This design was run with modified .lib files in place of the original ASAP7 PDK's. Gate delays, capacitances and power were changed (see the excerpt below), so these are not the results of the original ASAP7. The PDK's .lef, .gds and wire RC files are unchanged.

File: src/rtl/sd_spi_sclk_gen.sv
// SPI SCLK generator for the SD card interface.
// Produces the SCLK waveform plus single-cycle leading/trailing edge strobes
// for the byte-transfer engine. Two runtime-programmable dividers (init and
// normal) are held here. The divider in effect and the run/stop decision are
// only re-evaluated with SCLK at its idle level, so no phase is ever shortened.
module sd_spi_sclk_gen #(
   parameter int unsigned CNT_W              = 16,
   parameter int unsigned INIT_DIV_DEFAULT   = 262,
   parameter int unsigned NORMAL_DIV_DEFAULT = 2,
   parameter bit          CPOL               = 1'b0,
   parameter int unsigned CYC_W              = 8
) (
   input  logic             clk210_p,
   input  logic             reset_p,
   input  logic             enable_p,
   input  logic             mode_sel_p,
   input  logic             div_load_p,
   input  logic             div_target_p,
   input  logic [CNT_W-1:0] div_value_p,
   output logic             sclk_p,
   output logic             lead_tick_p,
   output logic             trail_tick_p,
   output logic             busy_p,
   output logic             mode_active_p,
   output logic [CYC_W-1:0] cycle_cnt_p
);

   typedef enum logic {
      ST_IDLE = 1'b0,
      ST_RUN  = 1'b1
   } state_t;

   localparam logic [CNT_W-1:0] INIT_RST = CNT_W'(INIT_DIV_DEFAULT);
   localparam logic [CNT_W-1:0] NORM_RST = CNT_W'(NORMAL_DIV_DEFAULT);
   localparam logic [CNT_W-1:0] DIV_MIN  = CNT_W'(1);

   state_t           r_state;
   state_t           w_state_nxt;

   logic [CNT_W-1:0] r_init_div;
   logic [CNT_W-1:0] r_norm_div;
   logic [CNT_W-1:0] r_active_div;
   logic [CNT_W-1:0] r_cnt;
   logic             r_sclk;
   logic             r_lead;
   logic             r_trail;
   logic             r_busy;
   logic             r_mode;
   logic [CYC_W-1:0] r_cyc;

   logic [CNT_W-1:0] w_load_val;
   logic [CNT_W-1:0] w_sel_div;
   logic             w_hit;
   logic             w_lead_edge;
   logic             w_trail_edge;
   logic             w_start;
   logic             w_latch;

   // Clamp loaded divider values and pick the divider for the next latch point,
   // forwarding a load that lands in the same cycle as the latch.
   always_comb begin
      w_load_val = (div_value_p == '0) ? DIV_MIN : div_value_p;
      w_sel_div  = mode_sel_p ? r_norm_div : r_init_div;
      if (div_load_p && (div_target_p == mode_sel_p)) begin
         w_sel_div = w_load_val;
      end
   end

   // Half-period expiry and the SCLK edge it produces on the next clock.
   always_comb begin
      w_hit        = (r_state == ST_RUN) && (r_cnt == r_active_div);
      w_lead_edge  = w_hit && (r_sclk == CPOL);
      w_trail_edge = w_hit && (r_sclk != CPOL);
      w_start      = (r_state == ST_IDLE) && enable_p;
      w_latch      = w_start || w_trail_edge;
   end

   // Next-state logic: enable is only honoured at idle-level boundaries.
   always_comb begin
      w_state_nxt = r_state;
      case (r_state)
         ST_IDLE: begin
            if (enable_p) begin
               w_state_nxt = ST_RUN;
            end
         end
         ST_RUN: begin
            if (w_trail_edge && !enable_p) begin
               w_state_nxt = ST_IDLE;
            end
         end
         default: w_state_nxt = ST_IDLE;
      endcase
   end

   // State register and busy flag, which mirrors the RUN state.
   always_ff @(posedge clk210_p or posedge reset_p) begin
      if (reset_p) begin
         r_state <= ST_IDLE;
         r_busy  <= 1'b0;
      end else begin
         r_state <= w_state_nxt;
         r_busy  <= (w_state_nxt == ST_RUN);
      end
   end

   // Programmable divider registers; zero is stored as one.
   always_ff @(posedge clk210_p or posedge reset_p) begin
      if (reset_p) begin
         r_init_div <= INIT_RST;
         r_norm_div <= NORM_RST;
      end else if (div_load_p) begin
         if (div_target_p) begin
            r_norm_div <= w_load_val;
         end else begin
            r_init_div <= w_load_val;
         end
      end
   end

   // Divider and mode in effect, updated only at latch points.
   always_ff @(posedge clk210_p or posedge reset_p) begin
      if (reset_p) begin
         r_active_div <= INIT_RST;
         r_mode       <= 1'b0;
      end else if (w_latch) begin
         r_active_div <= w_sel_div;
         r_mode       <= mode_sel_p;
      end
   end

   // Half-period counter: runs in RUN, wraps on expiry, held at zero in IDLE.
   always_ff @(posedge clk210_p or posedge reset_p) begin
      if (reset_p) begin
         r_cnt <= '0;
      end else if (r_state == ST_RUN) begin
         if (w_hit) begin
            r_cnt <= '0;
         end else begin
            r_cnt <= r_cnt + 1'b1;
         end
      end else begin
         r_cnt <= '0;
      end
   end

   // SCLK flop: toggles on half-period expiry, parked at idle level in IDLE.
   always_ff @(posedge clk210_p or posedge reset_p) begin
      if (reset_p) begin
         r_sclk <= CPOL;
      end else if (r_state == ST_IDLE) begin
         r_sclk <= CPOL;
      end else if (w_hit) begin
         r_sclk <= ~r_sclk;
      end
   end

   // Edge strobes, registered so they coincide with the new SCLK level.
   always_ff @(posedge clk210_p or posedge reset_p) begin
      if (reset_p) begin
         r_lead  <= 1'b0;
         r_trail <= 1'b0;
      end else begin
         r_lead  <= w_lead_edge;
         r_trail <= w_trail_edge;
      end
   end

   // Completed-cycle counter: cleared on leaving IDLE, saturates at all-ones.
   always_ff @(posedge clk210_p or posedge reset_p) begin
      if (reset_p) begin
         r_cyc <= '0;
      end else if (w_start) begin
         r_cyc <= '0;
      end else if (w_trail_edge && (r_cyc != '1)) begin
         r_cyc <= r_cyc + 1'b1;
      end
   end

   assign sclk_p        = r_sclk;
   assign lead_tick_p   = r_lead;
   assign trail_tick_p  = r_trail;
   assign busy_p        = r_busy;
   assign mode_active_p = r_mode;
   assign cycle_cnt_p   = r_cyc;

endmodule

File: config.mk
export PLATFORM = asap7
export DESIGN_NAME = sd_spi_sclk_gen
export DESIGN_NICKNAME = d
export VERILOG_FILES = /design/src/rtl/sd_spi_sclk_gen.sv
export SDC_FILE = /design/constraint.sdc
export NUM_CORES = 1
export LEC_CHECK = 0
export ABC_AREA = 1
export BUFFER_PORTS_ARGS = -buffer_cell BUFx2_ASAP7_75t_R
export CORE_ASPECT_RATIO = 1.75
export CORE_MARGIN = 1.2
export CORE_UTILIZATION = 45
export CORNER = TC
export DETAILED_ROUTE_END_ITERATION = 10
export GPL_TIMING_DRIVEN = 0
export PLACE_DENSITY_LB_ADDON = 0.2
export SYNTH_ARGS = -nofsm -noshare
export SYNTH_HDL_FRONTEND = slang
export SYNTH_SLANG_ARGS = --single-unit
export TC_NLDM_LIB_FILES = /design/modified/asap7sc7p5t_AO_RVT_TT_nldm_211120.lib /design/modified/asap7sc7p5t_INVBUF_RVT_TT_nldm_220122.lib /design/modified/asap7sc7p5t_OA_RVT_TT_nldm_211120.lib /design/modified/asap7sc7p5t_SIMPLE_RVT_TT_nldm_211120.lib /design/modified/asap7sc7p5t_SEQ_RVT_TT_nldm_220123.lib
File: constraint.sdc
# times in ps, capacitances in fF
create_clock -name clk210_p -period 869 [get_ports clk210_p]
set_clock_uncertainty 10 [all_clocks]
set_input_delay 43.45 -clock clk210_p [delete_from_list [all_inputs] [get_ports clk210_p]]
set_output_delay 43.45 -clock clk210_p [all_outputs]
set_load 5 [all_outputs]
File: asap7_excerpts/config.mk
# Excerpt of asap7/config.mk
# A value set with ?= is a default, which the design's own settings replace.
export DONT_USE_CELLS          = *x1p*_ASAP7* *xp*_ASAP7*
export DONT_USE_CELLS          += SDF* ICG*
export MIN_ROUTING_LAYER       ?= M2
export MIN_CLK_ROUTING_LAYER   ?= M4
export MAX_ROUTING_LAYER       ?= M7
File: asap7_excerpts/tech.lef
# Excerpt of asap7/lef/asap7_tech_1x_201209.lef
LAYER M1
  TYPE ROUTING ;
  DIRECTION VERTICAL ;
  PITCH 0.036 ;
  WIDTH 0.018 ;
END M1
LAYER M2
  TYPE ROUTING ;
  DIRECTION HORIZONTAL ;
  WIDTH 0.018 ;
  PITCH 0.045 0.036 ;
END M2
LAYER M3
  TYPE ROUTING ;
  DIRECTION VERTICAL ;
  PITCH 0.036 ;
  WIDTH 0.018 ;
END M3
LAYER M4
  TYPE ROUTING ;
  DIRECTION HORIZONTAL ;
  PITCH 0.048 ;
  WIDTH 0.024 ;
END M4
LAYER M5
  TYPE ROUTING ;
  DIRECTION VERTICAL ;
  PITCH 0.048 ;
  WIDTH 0.024 ;
END M5
LAYER M6
  TYPE ROUTING ;
  DIRECTION HORIZONTAL ;
  PITCH 0.064 ;
  WIDTH 0.032 ;
END M6
LAYER M7
  TYPE ROUTING ;
  DIRECTION VERTICAL ;
  PITCH 0.064 ;
  WIDTH 0.032 ;
  TYPE ROUTING ;
  DIRECTION VERTICAL ;
END M7
# Excerpt of asap7/lef/asap7sc7p5t_28_R_1x_220121a.lef
SITE asap7sc7p5t
  CLASS CORE ;
  SIZE 0.054 BY 0.270 ;
END asap7sc7p5t
File: asap7_excerpts/setRC.tcl
# Excerpt of asap7/setRC.tcl
# kohm/um and fF/um, for estimates until the routed wires are extracted.
set_layer_rc -layer M2 -resistance 4.62311E-02 -capacitance 1.84542E-01
set_layer_rc -layer M3 -resistance 3.63251E-02 -capacitance 1.53955E-01
set_layer_rc -layer M4 -resistance 2.03083E-02 -capacitance 1.89434E-01
set_layer_rc -layer M5 -resistance 1.93005E-02 -capacitance 1.71593E-01
set_layer_rc -layer M6 -resistance 1.18619E-02 -capacitance 1.76146E-01
set_layer_rc -layer M7 -resistance 1.25311E-02 -capacitance 1.47030E-01
set_wire_rc -signal -resistance 3.23151E-02 -capacitance 1.73323E-01
set_wire_rc -clock -resistance 5.13971E-02 -capacitance 1.44549E-01
File: asap7_excerpts/modified/cells.lib
/* modified .lib (not the original values) */
/* Excerpt of the modified library that the flow read. Cells: for some kinds of gate, the type with
   the most instances after synthesis of run 1. Some cells of the worst setup path after synthesis
   of run 1 are included. Some of that path's arcs have their delay table, with only the index
   points near the path's slews and loads. Further tables are examples, with their first few index
   points only. All files have the units and conditions of the first. Everything else is left out.
   */
/* /design/modified/asap7sc7p5t_AO_RVT_TT_nldm_211120.lib (modified) */
library (asap7sc7p5t_AO_RVT_TT_nldm_211120) {
  delay_model : table_lookup;
  capacitive_load_unit (1,ff);
  leakage_power_unit : "1pW";
  time_unit : "1ps";
  voltage_unit : "1V";
  input_threshold_pct_fall : 50;
  input_threshold_pct_rise : 50;
  nom_voltage : 0.7;
  output_threshold_pct_fall : 50;
  output_threshold_pct_rise : 50;
  slew_lower_threshold_pct_fall : 10;
  slew_lower_threshold_pct_rise : 10;
  slew_upper_threshold_pct_fall : 90;
  slew_upper_threshold_pct_rise : 90;
  lu_table_template (delay_template_7x7_x1) {
    variable_1 : input_net_transition;
    variable_2 : total_output_net_capacitance;
  }
  power_lut_template (power_template_7x7_x1) {
    variable_1 : input_transition_time;
    variable_2 : total_output_net_capacitance;
  }
  cell (AO21x1_ASAP7_75t_R) {
    area : 0.08748;
    leakage_power () {
      value : 58.2398;
    }
    pin (Y) {
      direction : output;
      function : "(A1 * A2) + (B)";
      max_capacitance : 46.08;
      internal_power () {
        related_pin : "B";
        when : "(!A1 * !A2)";
        rise_power (power_template_7x7_x1) {
          index_1 ("5, 10");
          index_2 ("0.72, 1.44");
          values ( \
            "0.0838898, 0.0872546", \
            "0.080437, 0.0836117" \
          );
        }
      }
    }
    pin (A1) {
      direction : input;
      capacitance : 0.589387;
    }
    pin (A2) {
      direction : input;
      capacitance : 0.604221;
    }
    pin (B) {
      direction : input;
      capacitance : 0.604981;
    }
  }
  cell (AO21x2_ASAP7_75t_R) {
    area : 0.10206;
    pin (Y) {
      direction : output;
      function : "(A1 * A2) + (B)";
      max_capacitance : 92.16;
      timing () {
        related_pin : "A1";
        timing_sense : positive_unate;
        timing_type : combinational;
        cell_fall (delay_template_7x7_x1) {
          index_1 ("20, 40");
          index_2 ("2.88, 5.76, 11.52");
          values ( \
            "34.0779, 40.1198, 50.7173", \
            "40.593, 46.6369, 57.2825" \
          );
        }
      }
    }
    pin (A1) {
      direction : input;
      capacitance : 0.589719;
    }
    pin (A2) {
      direction : input;
      capacitance : 0.606108;
    }
    pin (B) {
      direction : input;
      capacitance : 0.606793;
    }
  }
}
/* /design/modified/asap7sc7p5t_INVBUF_RVT_TT_nldm_220122.lib (modified) */
library (asap7sc7p5t_INVBUF_RVT_TT_nldm_211120) {
  lu_table_template (delay_template_7x7_x1) {
    variable_1 : input_net_transition;
    variable_2 : total_output_net_capacitance;
  }
  cell (BUFx12f_ASAP7_75t_R) {
    area : 0.26244;
    pin (Y) {
      direction : output;
      function : "A";
      max_capacitance : 368.64;
      timing () {
        related_pin : "A";
        timing_sense : positive_unate;
        timing_type : combinational;
        cell_fall (delay_template_7x7_x1) {
          index_1 ("10, 20");
          index_2 ("11.52, 23.04, 46.08");
          values ( \
            "30.1178, 35.9346, 46.2058", \
            "35.2516, 41.0281, 51.3054" \
          );
        }
      }
    }
    pin (A) {
      direction : input;
      capacitance : 2.99889;
    }
  }
  cell (BUFx2_ASAP7_75t_R) {
    area : 0.0729;
    leakage_power () {
      value : 68.213;
    }
    pin (Y) {
      direction : output;
      function : "A";
      max_capacitance : 92.16;
    }
    pin (A) {
      direction : input;
      capacitance : 0.683877;
    }
  }
  cell (INVx11_ASAP7_75t_R) {
    area : 0.18954;
    pin (Y) {
      direction : output;
      function : "!A";
      max_capacitance : 368.64;
      timing () {
        related_pin : "A";
        timing_sense : negative_unate;
        timing_type : combinational;
        cell_rise (delay_template_7x7_x1) {
          index_1 ("10, 20, 40");
          index_2 ("5.76, 11.52");
          values ( \
            "13.4565, 17.3428", \
            "17.4891, 22.7146", \
            "23.1296, 30.3098" \
          );
        }
      }
    }
    pin (A) {
      direction : input;
      capacitance : 6.7128;
    }
  }
  cell (INVx1_ASAP7_75t_R) {
    area : 0.04374;
    leakage_power () {
      value : 30.1837;
    }
    pin (Y) {
      direction : output;
      function : "!A";
      max_capacitance : 46.08;
    }
    pin (A) {
      direction : input;
      capacitance : 0.657124;
    }
  }
}
/* /design/modified/asap7sc7p5t_OA_RVT_TT_nldm_211120.lib (modified) */
library (asap7sc7p5t_OA_RVT_TT_nldm_211120) {
  lu_table_template (delay_template_7x7_x1) {
    variable_1 : input_net_transition;
    variable_2 : total_output_net_capacitance;
  }
  cell (OAI21x1_ASAP7_75t_R) {
    area : 0.11664;
    leakage_power () {
      value : 70.0425;
    }
    pin (Y) {
      direction : output;
      function : "(!A1 * !A2) + (!B)";
      max_capacitance : 46.08;
      timing () {
        related_pin : "A1";
        timing_sense : negative_unate;
        timing_type : combinational;
        cell_rise (delay_template_7x7_x1) {
          index_1 ("5, 10");
          index_2 ("0.72, 1.44, 2.88");
          values ( \
            "20.0433, 25.5719, 36.5442", \
            "22.9863, 28.5704, 39.6119" \
          );
        }
      }
    }
    pin (A1) {
      direction : input;
      capacitance : 1.23476;
    }
    pin (A2) {
      direction : input;
      capacitance : 1.05727;
    }
    pin (B) {
      direction : input;
      capacitance : 1.38827;
    }
  }
}
/* /design/modified/asap7sc7p5t_SIMPLE_RVT_TT_nldm_211120.lib (modified) */
library (asap7sc7p5t_SIMPLE_RVT_TT_nldm_211120) {
  lu_table_template (delay_template_7x7_x1) {
    variable_1 : input_net_transition;
    variable_2 : total_output_net_capacitance;
  }
  power_lut_template (power_template_7x7_x1) {
    variable_1 : input_transition_time;
    variable_2 : total_output_net_capacitance;
  }
  cell (AND2x2_ASAP7_75t_R) {
    area : 0.08748;
    leakage_power () {
      value : 122.825;
    }
    pin (Y) {
      direction : output;
      function : "(A * B)";
      max_capacitance : 92.16;
      timing () {
        related_pin : "A";
        timing_sense : positive_unate;
        timing_type : combinational;
        cell_fall (delay_template_7x7_x1) {
          index_1 ("40, 80");
          index_2 ("1.44, 2.88");
          values ( \
            "37.5104, 41.2562", \
            "49.1512, 53.1733" \
          );
        }
      }
    }
    pin (A) {
      direction : input;
      capacitance : 0.589658;
    }
    pin (B) {
      direction : input;
      capacitance : 0.642113;
    }
  }
  cell (NAND2x1_ASAP7_75t_R) {
    area : 0.08748;
    leakage_power () {
      value : 54.7413;
    }
    pin (Y) {
      direction : output;
      function : "(!A) + (!B)";
      max_capacitance : 46.08;
      timing () {
        related_pin : "B";
        timing_sense : negative_unate;
        timing_type : combinational;
        cell_rise (delay_template_7x7_x1) {
          index_1 ("5, 10, 20, 40");
          index_2 ("1.44, 2.88");
          values ( \
            "13.7791, 20.8129", \
            "15.8023, 22.8508", \
            "20.1359, 27.1818", \
            "27.0148, 35.8634" \
          );
        }
      }
    }
    pin (A) {
      direction : input;
      capacitance : 1.27734;
    }
    pin (B) {
      direction : input;
      capacitance : 1.27753;
    }
  }
  cell (NOR2x1_ASAP7_75t_R) {
    area : 0.08748;
    leakage_power () {
      value : 64.009;
    }
    pin (Y) {
      direction : output;
      function : "(!A * !B)";
      max_capacitance : 46.08;
      internal_power () {
        related_pin : "B";
        rise_power (power_template_7x7_x1) {
          index_1 ("5, 10, 20");
          index_2 ("0.72, 1.44, 2.88");
          values ( \
            "0.262293, 0.267434, 0.271127", \
            "0.253977, 0.261887, 0.264081", \
            "0.248268, 0.252482, 0.257165" \
          );
        }
      }
    }
    pin (A) {
      direction : input;
      capacitance : 1.00136;
    }
    pin (B) {
      direction : input;
      capacitance : 1.01718;
    }
  }
  cell (NOR2x2_ASAP7_75t_R) {
    area : 0.1458;
    pin (Y) {
      direction : output;
      function : "(!A * !B)";
      max_capacitance : 92.16;
      timing () {
        related_pin : "A";
        timing_sense : negative_unate;
        timing_type : combinational;
        cell_fall (delay_template_7x7_x1) {
          index_1 ("20, 40");
          index_2 ("2.88, 5.76");
          values ( \
            "19.0542, 24.6679", \
            "25.4159, 32.4728" \
          );
        }
      }
    }
    pin (A) {
      direction : input;
      capacitance : 1.93079;
    }
    pin (B) {
      direction : input;
      capacitance : 2.05083;
    }
  }
  cell (OR3x1_ASAP7_75t_R) {
    area : 0.08748;
    leakage_power () {
      value : 85.9443;
    }
    pin (Y) {
      direction : output;
      function : "(A) + (B) + (C)";
      max_capacitance : 46.08;
      timing () {
        related_pin : "A";
        timing_sense : positive_unate;
        timing_type : combinational;
        cell_rise (delay_template_7x7_x1) {
          index_1 ("5, 10");
          index_2 ("0.72, 1.44, 2.88");
          values ( \
            "19.9571, 24.5475, 33.2711", \
            "22.4706, 27.0524, 35.7897" \
          );
        }
      }
    }
    pin (A) {
      direction : input;
      capacitance : 0.739386;
    }
    pin (B) {
      direction : input;
      capacitance : 0.691328;
    }
    pin (C) {
      direction : input;
      capacitance : 0.691685;
    }
  }
  cell (TIEHIx1_ASAP7_75t_R) {
    area : 0.04374;
    leakage_power () {
      value : 0.499795;
    }
    pin (H) {
      direction : output;
      function : "1";
    }
  }
  cell (XOR2x2_ASAP7_75t_R) {
    area : 0.16038;
    leakage_power () {
      value : 143.577;
    }
    pin (Y) {
      direction : output;
      function : "(A * !B) + (!A * B)";
      max_capacitance : 92.16;
      timing () {
        related_pin : "A";
        timing_sense : positive_unate;
        timing_type : combinational;
        when : "!B";
        cell_rise (delay_template_7x7_x1) {
          index_1 ("5, 10");
          index_2 ("1.44, 2.88");
          values ( \
            "36.2838, 42.4374", \
            "38.1839, 44.3332" \
          );
        }
      }
    }
    pin (A) {
      direction : input;
      capacitance : 1.04975;
    }
    pin (B) {
      direction : input;
      capacitance : 1.10812;
    }
  }
}
/* /design/modified/asap7sc7p5t_SEQ_RVT_TT_nldm_220123.lib (modified) */
library (asap7sc7p5t_SEQ_RVT_TT_nldm_220123) {
  lu_table_template (delay_template_7x7) {
    variable_1 : input_net_transition;
    variable_2 : total_output_net_capacitance;
  }
  power_lut_template (passive_power_template_7x1) {
    variable_1 : input_transition_time;
  }
  cell (DFFASRHQNx1_ASAP7_75t_R) {
    area : 0.37908;
    leakage_power () {
      value : 132.735;
    }
    pin (QN) {
      direction : output;
      function : "IQN";
      max_capacitance : 46.08;
      timing () {
        related_pin : "CLK";
        timing_sense : non_unate;
        timing_type : rising_edge;
        cell_fall (delay_template_7x7) {
          index_1 ("5, 10, 20");
          index_2 ("1.44, 2.88, 5.76");
          values ( \
            "65.109, 75.282, 90.3227", \
            "67.0408, 77.2188, 92.2594", \
            "70.8029, 80.9829, 96.0262" \
          );
        }
      }
    }
    pin (CLK) {
      direction : input;
      capacitance : 0.50456;
      internal_power () {
        when : "(!D * !RESETN * !SETN * !QN)";
        rise_power (passive_power_template_7x1) {
          index_1 ("5, 10, 20");
          values ( \
            "0.331097, 0.327494, 0.321443" \
          );
        }
      }
    }
    pin (D) {
      direction : input;
      capacitance : 0.61223;
    }
    pin (RESETN) {
      direction : input;
      capacitance : 0.806371;
    }
    pin (SETN) {
      direction : input;
      capacitance : 1.1766;
    }
    ff (IQN,IQNN) {
      clear : "!SETN";
      clocked_on : "CLK";
      next_state : "!D";
      preset : "!RESETN";
    }
  }
}
# results with the modified .lib
* Use of the excerpt's cells after synthesis of run 1
Instances and area:
- NOR2x1 | number 128, area 11.197 um2
- DFFASRHQNx1 | number 77, area 29.189 um2
- INVx1 | number 73, area 3.193 um2
- AO21x1 | number 60, area 5.249 um2
- AND2x2 | number 24, area 2.100 um2
- NAND2x1 | number 15, area 1.312 um2
- BUFx2 | number 11, area 0.802 um2
- OR3x1 | number 5, area 0.437 um2
- NOR2x2 | number 4, area 0.583 um2
- BUFx12f | number 1, area 0.262 um2
- INVx11 | number 1, area 0.190 um2
- XOR2x2 | number 1, area 0.160 um2
- OAI21x1 | number 1, area 0.117 um2
- AO21x2 | number 1, area 0.102 um2
- TIEHIx1 | number 1, area 0.044 um2
- types not in the excerpt (15) | number 91, area 12.233 um2
- all cells | number 494, area 67.170 um2

* Cell delays on the worst setup path before layout of run 1
OpenSTA, ideal clock, no wires.
Start of the path: path kind reg2reg, launch clock arrival 0.0 ps
Arcs:
- DFFASRHQNx1 | arc CLK to QN, edges rise to fall, input transition 0.0 ps, fanout 5, load capacitance 5.43 fF, cell delay 86.7 ps
- AND2x2 | arc A to Y, edges fall to fall, input transition 60.9 ps, fanout 1, load capacitance 1.01 fF, cell delay 42.4 ps
- NOR2x1 | arc B to Y, edges fall to rise, input transition 12.3 ps, fanout 1, load capacitance 0.96 fF, cell delay 13.2 ps
- NOR2x1 | arc A to Y, edges rise to fall, input transition 18.3 ps, fanout 1, load capacitance 1.28 fF, cell delay 17.7 ps
- NAND2x1 | arc B to Y, edges fall to rise, input transition 18.6 ps, fanout 1, load capacitance 1.86 fF, cell delay 21.6 ps
- NOR2x2 | arc A to Y, edges rise to fall, input transition 29.4 ps, fanout 4, load capacitance 4.14 fF, cell delay 24.8 ps
- AO21x2 | arc A1 to Y, edges fall to fall, input transition 27.2 ps, fanout 1, load capacitance 3.00 fF, cell delay 36.7 ps
- BUFx12f | arc A to Y, edges fall to fall, input transition 18.4 ps, fanout 10, load capacitance 14.85 fF, cell delay 36.1 ps
- INVx11 | arc A to Y, edges fall to rise, input transition 21.2 ps, fanout 9, load capacitance 9.72 fF, cell delay 21.5 ps
- AND3x4 | arc A to Y, edges rise to rise, input transition 23.9 ps, fanout 1, load capacitance 0.61 fF, cell delay 32.1 ps
At the end point: data arrival time 332.7 ps, data required time 835.6 ps, path slack 503.0 ps

# results with the modified .lib
==> results of run 1 <==
-- power breakdown --
| group | internal [uW] | switching, uW | total (uW) | leakage (uW) |
|---|---|---|---|---|
| Clock | 47.4 | 43.8 | 91.2 | 0.00181 |
| Sequential | 125 | 16.4 | 142 | 0.00608 |
| Combinational | 41.4 | 47.6 | 88.9 | 0.0227 |
-- registers in the layout, indices dropped and copies added (netlist names) --
signal / count
busy_p: 1
cycle_cnt_p: 8
lead_tick_p: 1
mode_active_p: 1
r_active_div: 16
r_cnt: 16
r_init_div: 16
r_norm_div: 16
sclk_p: 1
trail_tick_p: 1
-- layout make-up --
type / count / area (sq um)
plain buffers: 18 / 1.76
clock buffers: 12 / 2.23
clock inverters: 4 / 0.306
fillers: 809 / 63.7
inverters: 80 / 3.78
multi-input cells: 318 / 32.4
flip-flops and latches: 77 / 29.2
well taps: 118 / 3.44
tie cells: 77 / 3.37
repair buffers: 77 / 6.07
-- cells in the final DEF (no fill, tap or decap) --
master and n:
NAND3x1 2, AND4x1 4, AO21x1 60, AO31x2 1
BUFx12f 3, TIEHIx1 77, BUFx3 3, XOR2x2 1
OR3x1 5, AOI21x1 36, BUFx4 9, OAI21x1 1
NAND2x1 15, AOI211x1 16, NAND3x2 1, AO21x2 1
AND3x2 1, AND3x4 9, DFFASRHQNx1 77, NAND2x2 2
NOR2x2 4, BUFx24 3, INVx2 5, BUFx2 85
INVx11 1, INVx4 1, AND2x2 24, NOR3x1 1
INVx1 72, INVx3 5, AND3x1 6, BUFx6f 4
NOR2x1 128
-- worst max-delay path, stage by stage, from the launching register on --
cell and delay (ps):
DFFASRHQNx1 95, NOR2x1 43, NAND2x2 39, NOR2x2 32
AND3x4 49, NAND2x2 26, NOR2x2 28, AO21x1 35
AOI21x1 13
-- cell families (layout without fill, tap and decap cells) --
logic type	count (synthesis)	in the layout	share of synthesized area (%)
and+or+nand+nor	202	202	29.1
xor gates and xnor gates	1	1	0.239
AOI/OAI and AO/OA	115	115	18.9
DFF	77	77	43.5
other	1	77	0.0651
buffers and inverters	98	191	8.20
-- per-stage QoR --
step | utilization, % | std cells
2_1_floorplan | - | 570
3_3_place_gp | 52.2 | 721
3_5_place_dp | 52.7 | 724
4_1_cts | 56.5 | 781
5_1_grt | 56.5 | 781
6_report | 56.5 | 781
-- metal layers --
metal | GRT usage [%] | wire length [um] | share of wire, %
M2 | 12.9 | 399 | 34
M3 | 16.6 | 669 | 57
M4 | 1.64 | 62 | 5.3
M5 | 2.39 | 36 | 3.1
M6 | 0 | 0 | 0
M7 | 0 | 0 | 0
-- worst paths after layout --
check / start / to / slack [ps] / cells after the start
max reg2reg: r_cnt[0]$_DFF_PP0_ / r_cnt[15]$_DFF_PP0_ / 473 / 8
max: r_cnt[0]$_DFF_PP0_ / r_cnt[15]$_DFF_PP0_ / 473 / 8
max in group asynchronous: reset_p / r_init_div[1]$_DFFE_PP1P_ / 706 / 5
min: div_value_p[2] / r_norm_div[2]$_DFFE_PP0P_ / 7 / 4
min in group asynchronous: reset_p / r_active_div[13]$_DFFE_PP0P_ / 11 / 4
min reg2reg: r_norm_div[5]$_DFFE_PP0P_ / r_norm_div[5]$_DFFE_PP0P_ / 75 / 2
-- what timing repair did --
| item | in CTS | in global routing |
|---|---|---|
| hold buffers | 41 | 0 |
| resized for setup | 0 | 0 |
| hold endpoints to repair | 66 | 0 |
| setup buffers | 0 | 0 |
==> metrics, run 1 <==
Post-synth top cells NOR2x1 (128), DFFASRHQNx1 (77), INVx1 (73), AO21x1 (60), AOI21x1 (36); Starting DRT DRC Count between 50 and 60; Synth top area share a little over two fifths; root buffer cell BUFx4; GRT overflow 0; H-tree Lvls 3; Detail Route Antenna Nets 0; WL final between 1000 and 1500 um; HPWL after detailed placement about 900 um; first-pass GRT wire length approximately 2000 um; critical path type register to register; synthesized area between 60 and 70 sq um; die area 216 sq um; Fin. Hold Viols 0; worst skew pair latency approximately 110 ps; FMAX about 2500 MHz; final setup violating endpoints 0; nets 680; die height around 19 um; Slew HR a little under two thirds; Hold Slack between 6 and 7 ps; synthesized area per cell ~0.14 sq um; WP data arrival between 400 and 500 ps; Power Dens Cells 3900 nW/um^2; synth unique cells 30; total iterations of the first detailed-routing run 4; # diodes 0; maximum root-to-sink buffer count 2; max-slew violations 0; Slew @ Worst Pin 116 ps; GRT Overall Usage about 7%; Tmin final a little under 400 ps; share of post-route cells with drive strength above 1 about a quarter; sequential fraction of the synthesis area a little over two fifths; dpl ws between 400 and 500 ps; Max-Cap Viols 0; number of I/O port buffers 33; outcome complete, no violations; via count 4414; area leader, netlist DFFASRHQNx1; initial core utilization a little under half; io pins 35; Synth Flop Type DFFASRHQNx1; top fanout value on the critical path 5; Synth Register Bits 77; area of the core 146 sq um; wire length per cell 1.50 um; fin area 82.6 sq um; setup ws final approximately 470 ps; RSZ-0062 raised after global routing no; clk sinks 77; largest net degree at the start of global routing 25; YS warnings 1; chip width between 10 and 15 um; Critical Path End Type register; Synth area leaders DFFASRHQNx1 (43%), NOR2x1 (17%), AO21x1 (7.8%); Via-to-Cell Ratio 5.65; Residual DRC 0; cells after synthesis slightly below 500; Hold WC Path Type input pin to register; total power about 320 uW; Req. time, crit path about 940 ps; CTS tree done; Setup TNS Final 0 ps; DP Area 77.0 sq um; P_leak 0.0306 uW; Max IR drop VDD approximately 1.1 mV; Clock Pin Slew Worst Setup and Hold Paths 43 ps; async set-or-reset flop fraction in the synthesized netlist 100%; vias in the first global route between 4000 and 5000; final worst path period share 45.5%; crit start category register; FP Rows 59; top-count cell post-synth NOR2x1; cts bufs inserted 9; Layout area overhead 22.9%; Final GP Congestion 0.533
Power figures use the tool's default switching activity.
==> run 2, diff against run 1 <==
- clock period: 869 -> 370 ps (I/O delays scaled with it)
# results with the modified .lib
==> run 2 against run 1 <==
  * The flow now finishes with violations (negative setup slack)
  * Register-to-register slack lost 480 ps
  * Fmax grew 5.2%
  * Non-clock buffer count grew 57
  * Design area grew 5.1%
==> metrics, run 2 (same netlist as run 1, synthesis figures left out) <==
area of the core about 150 sq um; total iterations of the first detailed-routing run 4; outcome finished with violations; CTS tree done; final non-filler cell total between 800 and 900; crit start category register; top fanout value on the critical path 6; WP data arrival roughly 450 ps; worst skew pair latency a little over 100 ps; RSZ-0062 raised after global routing yes; Slew HR 50.6%; routed length on M4 about 59 um; GRT Overall Usage under 10%; vias in the first global route 4621; Tmin final roughly 380 ps; initial core utilization between 40% and 50%; die area approximately 220 sq um; Hold WC Path Type input pin to register; number of I/O port buffers 33; Residual DRC 0; chip width roughly 12 um; Hold Slack about 3.5 ps; Max-Cap Viols 0; Via-to-Cell Ratio 5.44; hold path cells 6; Routed M2 length between 400 and 500 um; most frequent cells in the layout NOR2x1 (128), BUFx2 (126), DFFASRHQNx1 (77), TIEHIx1 (77), INVx1 (72); max-slew violations 0; share of post-route cells with drive strength above 1 30.7%; M3 WL post-DR about 740 um; Req. time, crit path 443 ps; fillers 825; setup ws final -6.29 ps; via count ~4600; FMAX approximately 2700 MHz; failing checks negative setup slack; wire length per cell about 1.5 um; nets about 740; most common cell after layout, fill and taps aside NOR2x1; worst-path cell chain AND2x2 -> NOR2x1 -> NOR2x1 -> NAND2x1 -> NOR2x2 -> AO21x2 -> BUFx12f -> INVx11 -> AND3x4; Slew @ Worst Pin ~160 ps; critical path type register to register; Reg2Reg Depth 9; Critical Path End Type register; Power Dens Cells about 8600 nW/um^2; WL final ~1200 um; dpl ws -19.9 ps; clk sinks 77; Critical Path Max Stage Delay 91 ps; Starting DRT DRC Count 83; # diodes 0; io pins 35; P_leak between 0.03 and 0.04 uW; maximum root-to-sink buffer count 2; H-tree Lvls 3; total power roughly 750 uW; Detail Route Antenna Nets 0; Max IR drop VDD slightly below 3 mV; dpl cells 723; final worst path period share 102%; largest net degree at the start of global routing 31; die height 18.6 um; first-pass GRT wire length ~2100 um; cts bufs inserted 9; Final GP Congestion approximately 0.54; HPWL after detailed placement approximately 900 um; cell mode on critical path NOR2x1; FP Rows 59; final setup violating endpoints 12; Layout area overhead 29.2%; Fin. Hold Viols 0; Layout Utilization 59.3%; root buffer cell BUFx4; CP max stage cell DFFASRHQNx1; Clock Pin Slew Worst Setup and Hold Paths between 30 and 40 ps; GRT overflow 0
==> run 2: routing by layer <==
layer | vias to the layer above | global-route usage [%] | share of wire, %
M1 | 1917 | - | -
M2 | 2474 | 12.7 | 33
M3 | 149 | 18.5 | 60
M4 | 28 | 1.57 | 4.8
M5 | 0 | 2.07 | 2.4
M6 | 0 | 0 | 0
M7 | - | 0 | 0
==> run 2: critical path, delay by kind of cell, from the launching register on <==
| kind | cells | cell delay [ps] |
|---|---|---|
| simple gates | 6 | 153 |
| flops | 1 | 91 |
| buf+inv | 2 | 59 |
| compound gates | 1 | 40 |
==> run 2: metrics by stage <==
step,cell area (sq um),TNS [ps]
6_report,86.8,-30.1
5_1_grt,86.8,-461
4_1_cts,86.1,-52.7
3_5_place_dp,77.0,-334
3_3_place_gp,76.4,-569
2_1_floorplan,70.5,0
==> run 2: final timing paths <==
path	startpoint	slack (ps)	end
setup / recovery	r_cnt[1]$_DFF_PP0_	-6	r_cnt[8]$_DFF_PP0_
hold / removal	mode_sel_p	3	r_active_div[13]$_DFFE_PP0P_
setup reg to reg	r_cnt[1]$_DFF_PP0_	-6	r_cnt[8]$_DFF_PP0_
hold reg to reg	cycle_cnt_p[0]$_DFFE_PP0P_	70	cycle_cnt_p[1]$_DFFE_PP0P_
max in group asynchronous	reset_p	166	r_init_div[1]$_DFFE_PP1P_
min in group asynchronous	reset_p	28	r_init_div[8]$_DFFE_PP1P_
==> run 2: power breakdown <==
part	total, uW	switching, uW	internal (uW)
clock	181	97.4	84.1
sequential	328	33.9	294
combinational	238	124	114
==> run 2: area by class of cell <==
type,instances,area (sq um),share of cell area [%]
Clock buffer,13,1.82,2.10
Timing Repair inverter,1,0.146,0.168
Clock inverter,3,0.233,0.269
Multi-Input combinational cell,318,32.5,37.4
Buffer,18,1.76,2.03
Tap cell,118,3.44,3.97
Inverter,80,3.79,4.37
Sequential cell,77,29.2,33.6
Tie cell,77,3.37,3.88
Timing Repair Buffer,134,10.5,12.1
==> run 2: what timing repair did <==
action	CTS	global route
hold buffers	82	0
setup endpoints to repair	40	39
gates resized for setup	6	1
setup buffers	8	7
hold endpoints to repair	81	0
pin swaps	10	6
cloned	2	1
==> run 3, diff against run 2 <==
- REMOVE_ABC_BUFFERS: not set -> 1
- clock period: 370 -> 334 ps (I/O delays scaled with it)
# results with the modified .lib
==> run 3 against run 2 <==
  * The flow still finishes with violations (negative setup slack)
  * Design area decreased by 1.9%
  * Sequential power increased by 11%
  * Die area unchanged
  * Critical path depth decreased by 1
  * Highest routed layer unchanged
==> metrics, run 3 (same netlist as run 1, synthesis figures left out) <==
critical path type register to register; delay-heaviest family, CP simple AND/OR/NAND/NOR gates; CP max stage cell DFFASRHQNx1; Critical Path End Type register; Power Dens Cells between 9000 and 10000 nW/um^2; HPWL after detailed placement between 700 and 800 um; dpl cells about 710; Max IR drop VDD about 2.9 mV; crit start category register; max-slew violations 0; first-pass GRT wire length slightly above 2000 um; GRT overflow 0; top fanout value on the critical path 7; cts bufs inserted 9; nets a little over 700; maximum root-to-sink buffer count 2; RSZ-0062 raised after global routing yes; WL final 1200 um; largest net degree at the start of global routing 35; most common cell after layout, fill and taps aside NOR2x1; final non-filler cell total 818; Req. time, crit path around 410 ps; io pins 35; total iterations of the first detailed-routing run 4; Buf/Inv on CP 1; via count between 4000 and 5000; total power between 800 and 900 uW; share of post-route cells with drive strength above 1 approximately 29%; wire length per cell around 1.5 um; die height 18.6 um; Setup TNS Final -1532 ps; Starting DRT DRC Count 66; Layout area overhead 26.8%; # diodes 0; dpl ws -169 ps; cell mode on critical path NOR2x1; Residual DRC 0; CTS tree done; final worst path period share 115%; FP Rows just under 60; GRT Overall Usage about 7%; Max-Cap Viols 0; Slew HR ~17%; worst skew pair latency between 100 and 150 ps; root buffer cell BUFx4; Critical Path Max Stage Delay about 95 ps; Hold WC Path Type input pin to register; FMAX between 2000 and 3000 MHz; Tmin final around 380 ps; Clock Pin Slew Worst Setup and Hold Paths ~38 ps; H-tree Lvls 3; worst-path cell chain AND2x2 -> NOR2x1 -> NOR2x1 -> NAND2x1 -> NOR2x2 -> AO21x2 -> INVx4 -> AND3x4; final setup violating endpoints between 40 and 50; WP data arrival 464 ps; P_leak between 0.03 and 0.04 uW; die area 216 sq um; most frequent cells in the layout NOR2x1 (128), BUFx2 (104), DFFASRHQNx1 (77), TIEHIx1 (77), INVx1 (71); Fin. Hold Viols 0; Via-to-Cell Ratio between 5 and 6; number of I/O port buffers 34; initial core utilization between 40% and 50%; clk sinks 77; outcome finished with violations; failing checks negative setup slack; setup ws final -50.6 ps; Slew @ Worst Pin 267 ps; Final GP Congestion roughly 0.56; area of the core roughly 150 sq um; vias in the first global route ~4700; Detail Route Antenna Nets 0; chip width about 12 um
## run 3: repair_timing
| item | 4_1_cts | 5_1_grt |
|---|---|---|
| setup buffers | 16 | 3 |
| endpoints found under the setup margin | 42 | 45 |
| hold buffers | 71 | 0 |
| pin swaps | 16 | 4 |
| endpoints found under the hold margin | 95 | 0 |
| resized for setup | 2 | 2 |
| cloned | 5 | 0 |
## run 3: stage by stage
stage          instance area (sq um)  util (%)  hold slack [ps]
6_report                        85.2      58.2             5.39
5_1_grt                         85.2      58.2             3.23
4_1_cts                         84.9      58.0            0.707
3_5_place_dp                    75.3      51.5             44.7
3_3_place_gp                    74.6      51.0             44.6
2_1_floorplan                   68.7         -             14.7
## run 3: where the power goes
part | switching [uW] | leakage (uW) | internal, uW | total [uW]
Sequential | 37.8 | 0.00608 | 326 | 364
Clock | 103 | 0.00125 | 89.3 | 193
Combinational | 136 | 0.0244 | 121 | 257
## run 3: routing by layer
layer  wire length (um)  up-vias  track usage (%)  share of wire [%]
M7                    0        -                0                  0
M2                  414     2554             13.8                 34
M6                    0        0                0                  0
M5                   43        0             2.56                3.6
M1                    -     1886                -                  -
M3                  672      167             16.2                 56
M4                   73       33             2.03                6.1
## run 3: layout make-up
class / instances / area, sq um
Clock inverter: 1 / 0.0729
Tie cell: 77 / 3.37
Sequential cell: 77 / 29.2
Inverter: 80 / 3.79
Tap cell: 118 / 3.44
Multi-Input combinational cell: 322 / 33.3
Fill cell: 849 / 61.1
Timing Repair Buffer: 127 / 10.0
Timing Repair inverter: 1 / 0.0875
Clock buffer: 15 / 1.88
## run 3: path summary, 6_finish.rpt
kind                                            startpoint                         end  slack, ps  cells after the start
worst max-delay path                    r_cnt[0]$_DFF_PP0_          r_cnt[2]$_DFF_PP0_        -51                      8
worst min-delay path                          div_target_p   r_norm_div[0]$_DFFE_PP0P_          5                      3
worst max register to register          r_cnt[0]$_DFF_PP0_          r_cnt[2]$_DFF_PP0_        -51                      8
worst min register to register  cycle_cnt_p[0]$_DFFE_PP0P_  cycle_cnt_p[1]$_DFFE_PP0P_         68                      2
max in group asynchronous                          reset_p  cycle_cnt_p[5]$_DFFE_PP0P_        236                      5
min in group asynchronous                          reset_p  r_init_div[15]$_DFFE_PP0P_         11                      5
## run 3: worst reg2reg max path, stage by stage (launching register included)
cell and delay (ps):
DFFASRHQNx1 95, AND2x2 40, NOR2x1 14, NOR2x1 16
NAND2x1 25, NOR2x2 34, AO21x2 61, INVx4 39
AND3x4 38
